[src/rtl/clock_set_ctrl.sv]
// Time-set controller: debounces mode/inc buttons, walks RUN -> SET_H -> SET_M -> SET_S -> COMMIT,
// edits shadow time registers, pauses the counter while editing and blinks the edited display field.
module clock_set_ctrl #(
  parameter int DEB_CYCLES     = 20,
  parameter int BLINK_HALF     = 500,
  parameter int TIMEOUT_CYCLES = 100000
) (
  input  logic       clk,
  input  logic       rst,
  input  logic       btn_mode,
  input  logic       btn_inc,
  input  logic [4:0] cur_h,
  input  logic [5:0] cur_m,
  input  logic [5:0] cur_s,
  output logic [4:0] set_h,
  output logic [5:0] set_m,
  output logic [5:0] set_s,
  output logic       load,
  output logic       run_en,
  output logic [1:0] edit_field,
  output logic [2:0] blank_mask
);

  localparam int DEB_W   = $clog2(DEB_CYCLES + 1);
  localparam int BLINK_W = $clog2(BLINK_HALF + 1);
  localparam int IDLE_W  = $clog2(TIMEOUT_CYCLES + 1);

  typedef enum logic [2:0] {
    RUN    = 3'd0,
    SET_H  = 3'd1,
    SET_M  = 3'd2,
    SET_S  = 3'd3,
    COMMIT = 3'd4
  } state_t;

  // bit 0 = mode button, bit 1 = inc button
  logic [1:0] btn_raw;
  logic [1:0] press;

  assign btn_raw = {btn_inc, btn_mode};

  genvar gi;
  generate
    for (gi = 0; gi < 2; gi++) begin : g_deb
      logic             sync1_reg;
      logic             sync2_reg;
      logic             deb_reg;
      logic             press_reg;
      logic [DEB_W-1:0] cnt_reg;

      always_ff @(posedge clk) begin
        if (!rst) begin
          sync1_reg <= 1'b0;
          sync2_reg <= 1'b0;
          deb_reg   <= 1'b0;
          press_reg <= 1'b0;
          cnt_reg   <= '0;
        end else begin
          sync1_reg <= btn_raw[gi];
          sync2_reg <= sync1_reg;
          press_reg <= 1'b0;
          if (sync2_reg == deb_reg) begin
            cnt_reg <= '0;
          end else if (cnt_reg == DEB_W'(DEB_CYCLES - 1)) begin
            // this sample is the DEB_CYCLES-th consecutive disagreeing one
            deb_reg   <= sync2_reg;
            cnt_reg   <= '0;
            press_reg <= sync2_reg;
          end else begin
            cnt_reg <= cnt_reg + DEB_W'(1);
          end
        end
      end

      assign press[gi] = press_reg;
    end
  endgenerate

  logic mode_press;
  logic inc_press;
  logic any_press;

  assign mode_press = press[0];
  assign inc_press  = press[1];
  assign any_press  = mode_press | inc_press;

  state_t               state_reg, state_next;
  logic [4:0]           set_h_reg, set_h_next;
  logic [5:0]           set_m_reg, set_m_next;
  logic [5:0]           set_s_reg, set_s_next;
  logic [IDLE_W-1:0]    idle_reg, idle_next;
  logic [BLINK_W-1:0]   blink_cnt_reg, blink_cnt_next;
  logic                 phase_reg, phase_next;
  logic                 load_reg, load_next;
  logic                 run_en_reg, run_en_next;
  logic [1:0]           edit_field_reg, edit_field_next;
  logic [2:0]           blank_mask_reg, blank_mask_next;
  logic                 in_set;
  logic                 timed_out;

  assign in_set    = (state_reg == SET_H) || (state_reg == SET_M) || (state_reg == SET_S);
  assign timed_out = in_set && !any_press && (idle_reg == IDLE_W'(TIMEOUT_CYCLES - 1));

  always_comb begin
    state_next = state_reg;
    set_h_next = set_h_reg;
    set_m_next = set_m_reg;
    set_s_next = set_s_reg;
    case (state_reg)
      RUN: begin
        if (mode_press) begin
          state_next = SET_H;
          set_h_next = cur_h;
          set_m_next = cur_m;
          set_s_next = cur_s;
        end
      end
      SET_H: begin
        // mode takes priority over a coincident inc press
        if (mode_press) begin
          state_next = SET_M;
        end else if (inc_press) begin
          set_h_next = (set_h_reg >= 5'd23) ? 5'd0 : set_h_reg + 5'd1;
        end else if (timed_out) begin
          state_next = RUN;
        end
      end
      SET_M: begin
        if (mode_press) begin
          state_next = SET_S;
        end else if (inc_press) begin
          set_m_next = (set_m_reg >= 6'd59) ? 6'd0 : set_m_reg + 6'd1;
        end else if (timed_out) begin
          state_next = RUN;
        end
      end
      SET_S: begin
        if (mode_press) begin
          state_next = COMMIT;
        end else if (inc_press) begin
          set_s_next = (set_s_reg >= 6'd59) ? 6'd0 : set_s_reg + 6'd1;
        end else if (timed_out) begin
          state_next = RUN;
        end
      end
      COMMIT: begin
        state_next = RUN;
      end
      default: begin
        state_next = RUN;
      end
    endcase
  end

  always_comb begin
    idle_next = '0;
    if (in_set && !any_press && (state_next == state_reg)) begin
      idle_next = idle_reg + IDLE_W'(1);
    end

    blink_cnt_next = blink_cnt_reg;
    phase_next     = phase_reg;
    if (state_next != state_reg) begin
      blink_cnt_next = '0;
      phase_next     = 1'b0;
    end else if (blink_cnt_reg == BLINK_W'(BLINK_HALF - 1)) begin
      blink_cnt_next = '0;
      phase_next     = ~phase_reg;
    end else begin
      blink_cnt_next = blink_cnt_reg + BLINK_W'(1);
    end
  end

  // outputs are decoded from the next state so they change on the same edge as the state
  always_comb begin
    load_next       = (state_next == COMMIT);
    run_en_next     = (state_next == RUN);
    edit_field_next = 2'd0;
    blank_mask_next = 3'b000;
    case (state_next)
      SET_H: begin
        edit_field_next = 2'd1;
        blank_mask_next = {phase_next, 2'b00};
      end
      SET_M: begin
        edit_field_next = 2'd2;
        blank_mask_next = {1'b0, phase_next, 1'b0};
      end
      SET_S: begin
        edit_field_next = 2'd3;
        blank_mask_next = {2'b00, phase_next};
      end
      default: begin
        edit_field_next = 2'd0;
        blank_mask_next = 3'b000;
      end
    endcase
  end

  always_ff @(posedge clk) begin
    if (!rst) begin
      state_reg      <= RUN;
      set_h_reg      <= '0;
      set_m_reg      <= '0;
      set_s_reg      <= '0;
      idle_reg       <= '0;
      blink_cnt_reg  <= '0;
      phase_reg      <= 1'b0;
      load_reg       <= 1'b0;
      run_en_reg     <= 1'b1;
      edit_field_reg <= 2'd0;
      blank_mask_reg <= 3'b000;
    end else begin
      state_reg      <= state_next;
      set_h_reg      <= set_h_next;
      set_m_reg      <= set_m_next;
      set_s_reg      <= set_s_next;
      idle_reg       <= idle_next;
      blink_cnt_reg  <= blink_cnt_next;
      phase_reg      <= phase_next;
      load_reg       <= load_next;
      run_en_reg     <= run_en_next;
      edit_field_reg <= edit_field_next;
      blank_mask_reg <= blank_mask_next;
    end
  end

  assign set_h      = set_h_reg;
  assign set_m      = set_m_reg;
  assign set_s      = set_s_reg;
  assign load       = load_reg;
  assign run_en     = run_en_reg;
  assign edit_field = edit_field_reg;
  assign blank_mask = blank_mask_reg;

endmodule

[config.mk]
export PLATFORM = asap7
export DESIGN_NAME = clock_set_ctrl
export DESIGN_NICKNAME = d
export VERILOG_FILES = /design/src/rtl/clock_set_ctrl.sv
export SDC_FILE = /design/constraint.sdc
export NUM_CORES = 1
export LEC_CHECK = 0
export ABC_AREA = 1
export BUFFER_PORTS_ARGS = -buffer_cell BUFx2_ASAP7_75t_R
export CAP_MARGIN = 20
export CORE_ASPECT_RATIO = 1.5
export CORE_MARGIN = 1.5
export CORE_UTILIZATION = 30
export CORNER = WC
export CTS_BUF_LIST = BUFx16f_ASAP7_75t_R
export CTS_CLUSTER_SIZE = 24
export DETAILED_ROUTE_END_ITERATION = 8
export GPL_TIMING_DRIVEN = 0
export PLACE_DENSITY = 0.46
export SYNTH_ARGS = -nofsm -noshare
export SYNTH_HDL_FRONTEND = slang
export SYNTH_SLANG_ARGS = --single-unit
[constraint.sdc]
# times in ps, capacitances in fF
create_clock -name clk -period 452 [get_ports clk]
set_clock_uncertainty 10 [all_clocks]
set_input_delay 135.6 -clock clk [delete_from_list [all_inputs] [get_ports clk]]
set_output_delay 135.6 -clock clk [all_outputs]
set_load 0.5 [all_outputs]
# After elaboration in Yosys (flattened, before gate mapping)
# Index checks and enable logic that the tools add are counted.
# Widths: inputs -> output; s select.
word_totals:
  reg_bits: 72
  in_bits: 21
classes:
  addsub: 7
  order_cmp: 3
  eq_ne: 22
  muxes: 26
  n_bitwise: 7
  n_reduce_logical: 22
ops:
  columns: ["operator", "count"]
  rows:
  - ["$mux 6", 8]
  - ["$pmux 6 s2", 2]
  - ["$mux 5", 4]
  - ["$mux 3", 6]
  - ["$add 17x1->17 const B", 1]
  - ["$eq 17x17->1 const B", 1]
  - ["$add 5x1->5 const B", 3]
  - ["$reduce_or 3->1", 5]
  - ["$ne 2x2->1 const B", 7]
  - ["$add 6x1->6 const B", 2]
  - ["$eq 3x2->1 const B", 4]
  - ["$ge 6x6->1 const B", 2]
  - ["$pmux 3 s4", 1]
  - ["$reduce_and 4->1", 3]
  - ["$eq 5x5->1 const B", 2]
  - ["$pmux 5 s2", 1]
  - ["$add 9x1->9 const B", 1]
  - ["$eq 9x9->1 const B", 1]
  - ["$pmux 3 s3", 1]
  - ["$eq 3x1->1 const B", 2]
  - ["$logic_not 3->1", 2]
  - ["$not 1->1", 6]
  - ["$pmux 2 s3", 1]
  - ["$reduce_and 2->1", 3]
  - ["11 further kinds", 18]

# Depth between registers and ports, before layout
# Gate-level depths: netlist (run 1).
depth:
  ltp_word: 12
  depth_mapped: 10
  mapped_depth_nobuf: 10

# Worst setup path after synthesis (run 1)
# No wires, ideal clock.
synth_path:
  path_kind: "register to register"
  from: "reg state_reg[1]"
  to: "reg idle_reg[4]"
  setup_ps: 28.7
  arrival_time_ps: 419.3
  required_time_ps: 413.3
  path_slack_ps: -6.0
  stages_incl_launch_ff: 9
  path_buffers: 1
  path_cell_list: "DFFHQNx1 NAND2x1 NAND3x2 NOR2x1 AOI21x1 NOR3x2 NOR3x2 BUFx12f AND3x4"
synth_between:
  elab_chain_cells: 12
  word_cells_on_any_way: 18
synth_rtl:
  columns: ["element", "line", "source"]
  rows:
  - ["from (decl)", "87", "state_t state_reg, state_next;"]
  - ["from (signal assigned)", "214", "state_reg <= state_next;"]
  - ["$eq 3x1->1 or $eq 3x2->1 (tied branches)", "101, 109", null]
  - ["$logic_or 1x1->1 (2 in series)", "101", "assign in_set = (state_reg == SET_H) || (state_reg == SET_M) || (state_reg == SET_S);"]
  - ["$logic_and 1x1->1", "102, 157", null]
  - ["$logic_and 1x1->1", "102", "assign timed_out = in_set && !any_press && (idle_reg == IDLE_W'(TIMEOUT_CYCLES - 1));"]
  - ["$mux 3", "124, 133, 142", null]
  - ["$mux 3", "131", "end else if (inc_press) begin"]
  - ["$mux 3 (on tied branches)", "138, 120, 129", null]
  - ["$pmux 3 s4", "109", "case (state_reg)"]
  - ["$eq 3x3->1", "157", "if (in_set && !any_press && (state_next == state_reg)) begin"]
  - ["$logic_and 1x1->1 (*)", "157", null]
  - ["$reduce_and 2->1 (no source line) (*)", null, null]
  - ["to (signal assigned)", "218", "idle_reg <= idle_next;"]
  - ["to (decl)", "91", "logic [IDLE_W-1:0] idle_reg, idle_next;"]
# Every way passes the cells marked *; elsewhere a longest branch is shown, timed or not.
# A chain may end at the register's enable or synchronous reset.

# Worst setup path in the final report (run 1)
layout_path:
  from: "reg state_reg[1]"
  to: "reg set_s_reg[2], in the netlist set_s[2]"
layout_between:
  elab_chain_cells: 3
  word_cells_on_any_way: 8
layout_rtl:
  columns: ["element", "line", "source"]
  rows:
  - ["$eq 3x2->1 or $logic_not 3->1 (tied branches)", "109", null]
  - ["$ne 2x2->1 (no source line) or $reduce_bool 2->1 (tied branches)", null, null]
  - ["$reduce_and 4->1 (no source line)", null, null]
  - ["to (signal assigned)", "217", "set_s_reg <= set_s_next;"]
  - ["to (decl)", "90", "logic [5:0] set_s_reg, set_s_next;"]
# Several ways; a longest one is shown, not always the timed one.

==> impl_metrics.ini, run 1 <==
[outcome]
status = finished, final reports clean

[route]
post_drt_wl_per_cell_um = 1.536
drc = 0
final_antenna_net_count = 0
top_layer = M5
drt-m2-wl_um = 349
wl_m4_um = 48
routed_wl_um = 969
dr_wl_m3_um = 534
drtIter0Drc = 59
vias = 3511
vias_per_cell = 5.564
dr.pass1.iters = 4

[timing]
relSlewSlack_pct = 72.45
worst_slew_pin_slew_ps = 88.15
finalCritPeriodShare_pct = 95.96
rsz0062_at_grt = true
fmax_mhz = 2306
fin_crit_ps = 433.7
report.final.slew_viol_count = 0
finalSetupViolations = 0
hold_viol = 0

[logic_synthesis]
synth-warning-count = 1
yosysTopAreaCell = DFFHQNx1
synth_xor_area_share_pct = 3.821
synth.distinct_cells = 33
syn_inst = 433
syn_nets = 454
async_reset_ff_share_pct = 0
synth-simple-area-share_pct = 33.16
yosys.area.top_type_share_pct = 37.95
synth-main-ff-cell = DFFHQNx1
synthAdderAreaFrac_pct = 0
synth_comb_area_leader = simple AND/OR/NAND/NOR gates
yosysSeqAreaShare_pct = 37.95
synth_common_cells = INVx1, DFFHQNx1, NOR2x1, NAND2x1, OA21x2
syn_area_um2 = 54.56
synth_area_leaders = DFFHQNx1, INVx1, NOR2x1, NAND2x1, OA21x2
ys_seq_elements = 71
synth_most_common_cell = INVx1
postSynthAreaPerCell_um2 = 0.1260
synth_compound_area_share_pct = 16.68

[final_layout]
nFillCells = 903
drive_above_1_share_pct = 35.62
largest_reg_flops = 17
syn_to_final_growth_pct = 22.56
diodes = 0
fin_cells = 631
nets = 528

[floorplanning]
core-area_um2 = 177.6
die_x_um = 14.01
rows = 60
die_h_um = 19.52
start_util_pct = 30.72
dieArea_um2 = 273.4
io_pins = 45

[min_path]
hold_path.class = reg2reg
hold_depth = 1

[critical_path]
reg2regPathDepth = 9
r2r_end = set_s[2]
cp-end-kind = flip-flop
path_class = reg2reg
start_kind = flip-flop
cp_max_fo = 8
startpoint = state_reg[1]
reg2reg_slack_ps = 18
cp.arrival_ps = 469
r2r_start = state_reg[1]
cp.required_ps = 487
crit_end = set_s[2]

[global_route]
grt_start_max_net_pins = 12
grt_pass1_vias = 3494
grt_pass1_wl_um = 1600
grt_usage_pct = 4.457
overflow = 0

[clock_network]
cts_max_level = 3
clockRootBuffer = BUFx16f
path_clk_slew_ps = 15
clk_path_buf_depth = 2
cts_sinks = 71
cts_tree = built
cts_made_buffers = 9
clk_latency_ps = 66

[power_and_ir_drop]
powerDensity_nw_per_um2 = 5295
p_leak_nw = 928.8
vdd_ir_drop_max_mv = 2.683
power_w = 0.0003541

[place]
dp_cells = 597
portBuffers = 44
place.gp.congestion = 0.4979
dp_hpwl_um = 758.1

[flow_run]
maxCapViolCount = 0
## what timing repair did
item | CTS | global route
setup buffers | 11 | 8
setup endpoints to repair | 25 | 21
pin swaps | 1 | 7
gates resized for setup | 0 | 6
hold buffers | 0 | 0
gates cloned | 0 | 0
## cell families (layout without fill, tap and decap cells)
logic type,Yosys count,count (layout)
xor+xnor,13,13
compound gates,84,84
buf+inv,95,173
simple gates,170,170
flops,71,71
## worst min-delay path by stage
stage	from	to	slack [ps]
floorplan	g_deb[0].sync1_reg	g_deb[0].sync2_reg	62
global placement	g_deb[1].sync1_reg	g_deb[1].sync2_reg	62
detailed placement	g_deb[1].sync1_reg	g_deb[1].sync2_reg	62
global route	g_deb[1].sync1_reg	g_deb[1].sync2_reg	66
finish	g_deb[1].sync1_reg	g_deb[1].sync2_reg	62
CTS	g_deb[1].sync1_reg	g_deb[1].sync2_reg	63
## metrics by stage
step                hold slack (ps)  setup TNS, ps  util, %  instance area (um^2)  setup WS [ps]
floorplan                     61.70         -3.215        -                 54.57        -0.5963
global placement              62.15         -381.0    34.51                 61.28         -31.48
global route                  65.73         -2.456    37.65                 66.86         -1.295
detailed placement            62.35         -331.2    34.51                 61.28         -28.62
finish                        62.15              0    37.65                 66.86          18.26
CTS                           62.55              0    37.18                 66.03          6.148
## report_power, final
| part | internal [W] | total (W) | switching, W |
|---|---|---|---|
| Combinational | 0.00000503 | 0.0000100 | 0.00000431 |
| Sequential | 0.000149 | 0.000150 | 0.000000821 |
| Clock | 0.000131 | 0.000194 | 0.0000625 |
| Total | 0.000286 | 0.000354 | 0.0000676 |
## worst max-delay path: stages (launching register included)
cell	delay (ps)
DFFHQNx1	104
INVx2	28
AND3x2	43
AND2x2	35
INVx1	16
AND3x2	56
INVx2	33
NAND2x1	20
OA211x2	41
BUFx2	26
## cell type report
class,instances,area [um^2],share of cell area (%)
buffer,6,0.6269,0.9376
clock buffer,11,3.528,5.277
clock inverter,4,0.2041,0.3053
inverter,89,3.980,5.953
multi-input combinational,267,29.42,44.00
sequential,71,20.70,30.96
tap,120,3.499,5.233
timing repair buffer,63,4.899,7.327
## placed cells by master (no fill, tap or decap), drive strengths merged, types with 4 or more instances in the layout
cell type / Yosys / routed
INV: 89 / 93
BUF: 6 / 80
DFFHQN: 71 / 71
NOR2: 44 / 44
NAND2: 39 / 39
AND3: 30 / 30
OA21: 28 / 28
AO21: 25 / 25
AND2: 25 / 25
AOI21: 11 / 11
XOR2: 9 / 9
AO22: 8 / 8
NOR3: 8 / 8
NAND3: 8 / 8
AND4: 7 / 7
OR3: 7 / 7
XNOR2: 4 / 4
AO32: 4 / 4
## routing by layer
layer  vias up  global-route usage (%)
M3          96                   10.13
M5           0                   1.645
M6           0                       0
M2        1849                   8.143
M7           -                       0
M1        1527                       -
M4          39                   1.561
Power figures use the tool's default switching activity.
==> run 2: changes to the inputs <==
--- a/config.mk
+++ b/config.mk
@@ -15,7 +15,7 @@
 export CTS_BUF_LIST = BUFx16f_ASAP7_75t_R
 export CTS_CLUSTER_SIZE = 24
 export DETAILED_ROUTE_END_ITERATION = 8
-export GPL_TIMING_DRIVEN = 0
+export MAX_ROUTING_LAYER = M5
 export PLACE_DENSITY = 0.46
 export SYNTH_ARGS = -nofsm -noshare
 export SYNTH_HDL_FRONTEND = slang
==> impl_metrics.ini, run 2 (synthesized netlist as in run 1, its figures left out) <==
[timing]
fin_crit_ps = 427.8
finalSetupViolations = 0
relSlewSlack_pct = 70.39
hold_viol = 0
fmax_mhz = 2338
rsz0062_at_grt = false
report.final.slew_viol_count = 0
worst_slew_pin_slew_ps = 94.74
setup_slack_ps = 24.21
finalCritPeriodShare_pct = 94.64

[clock_network]
cts_sinks = 71
clk_latency_ps = 65
clk_path_buf_depth = 2
cts_max_level = 3
path_clk_slew_ps = 16
cts_tree = built
cts_made_buffers = 9
clockRootBuffer = BUFx16f

[route]
final_antenna_net_count = 0
routed_wl_um = 959
drc = 0
vias = 3516
post_drt_wl_per_cell_um = 1.480
dr.pass1.iters = 3
drtIter0Drc = 68
vias_per_cell = 5.426

[floorplanning]
dieArea_um2 = 273.4
die_h_um = 19.52
io_pins = 45
die_x_um = 14.01
core-area_um2 = 177.6
start_util_pct = 30.72
rows = 60

[final_layout]
fin_util_pct = 38.14
final_common_cell = INVx1
syn_to_final_growth_pct = 24.16
nets = 544
nFillCells = 925
register_area_um2 = 20.70
largest_reg_flops = 17
multi_input_area_um2 = 29.36
final_cell_mix = INVx1, BUFx2, DFFHQNx1
diodes = 0
drive_above_1_share_pct = 37.50

[power_and_ir_drop]
p_leak_nw = 937.4
power_w = 0.0003580
powerDensity_nw_per_um2 = 5284
vdd_ir_drop_max_mv = 3.109

[global_route]
grt_start_max_net_pins = 17
grt_usage_pct = 5.871
grt_pass1_vias = 3659
grt_pass1_wl_um = 1626
overflow = 0

[critical_path]
cp-end-kind = flip-flop
cp.arrival_ps = 475
start_kind = flip-flop
cp.required_ps = 500
cp_max_fo = 6
path_class = reg2reg
reg2reg_slack_ps = 24

[flow_run]
maxCapViolCount = 0

[place]
dp_hpwl_um = 786
place.gp.congestion = 0.5366
portBuffers = 44
pre_cts_slack_ps = -1.711

[outcome]
status = finished, final reports clean

[min_path]
hold_path.class = reg2reg
==> run 2: layout make-up <==
type | instances | area share, %
multi-input cells | 267 | 43.35
flip-flops and latches | 71 | 30.56
repair buffers | 85 | 9.384
inverters | 89 | 5.854
clock buffers | 11 | 5.209
well taps | 120 | 5.166
clock inverters | 5 | 0.4735
==> run 2: through the flow <==
step | instances | TNS, ps | area (um^2) | hold WS, ps
after global routing | 648 | 0 | 67.74 | 65.67
final | 648 | 0 | 67.74 | 63.20
after global placement | 631 | 0 | 63.71 | 62.48
after floorplan | 433 | -3.215 | 54.57 | 61.70
after detailed placement | 631 | -5.616 | 63.71 | 62.77
after CTS | 647 | 0 | 67.58 | 63.61
==> run 2: final timing paths <==
| kind | depth (start not counted) | startpoint | endpoint |
|---|---|---|---|
| worst min register to register | 1 | g_deb[0].sync1_reg | g_deb[0].sync2_reg |
| worst max-delay path | 8 | state_reg[0] | set_h[1] |
| worst min-delay path | 1 | g_deb[0].sync1_reg | g_deb[0].sync2_reg |
| worst max register to register | 8 | state_reg[0] | set_h[1] |
==> run 2: power by group <==
group          leakage (nW)  switching (W)    total, W  internal (W)
Sequential              181    0.000000849    0.000150      0.000149
Clock                  82.0      0.0000652    0.000198      0.000133
Combinational           675     0.00000416  0.00000986    0.00000502
Total                   937      0.0000702    0.000358      0.000287
==> run 2: critical path, stage by stage, from the launching register on <==
cell and delay, ps:
DFFHQNx1 106, NAND2x1 56, BUFx2 42, NOR2x1 20
AO21x1 34, OR2x2 38, BUFx2 40, AO21x1 37
OA21x2 36
==> run 2: repair_timing <==
action                                  CTS  global route
hold buffers                              0             0
cloned                                    0             0
gates resized for setup                   1             3
endpoints found under the setup margin    4            13
pin swaps                                 0             6
setup buffers                             0             2
==> run 2: metal layers <==
metal	routed length [um]	track usage [%]	vias up
M5	42	1.861	0
M6	0	-	0
M7	0	-	-
M1	-	-	1560
M4	40	1.387	41
M3	508	9.800	90
M2	367	8.793	1825
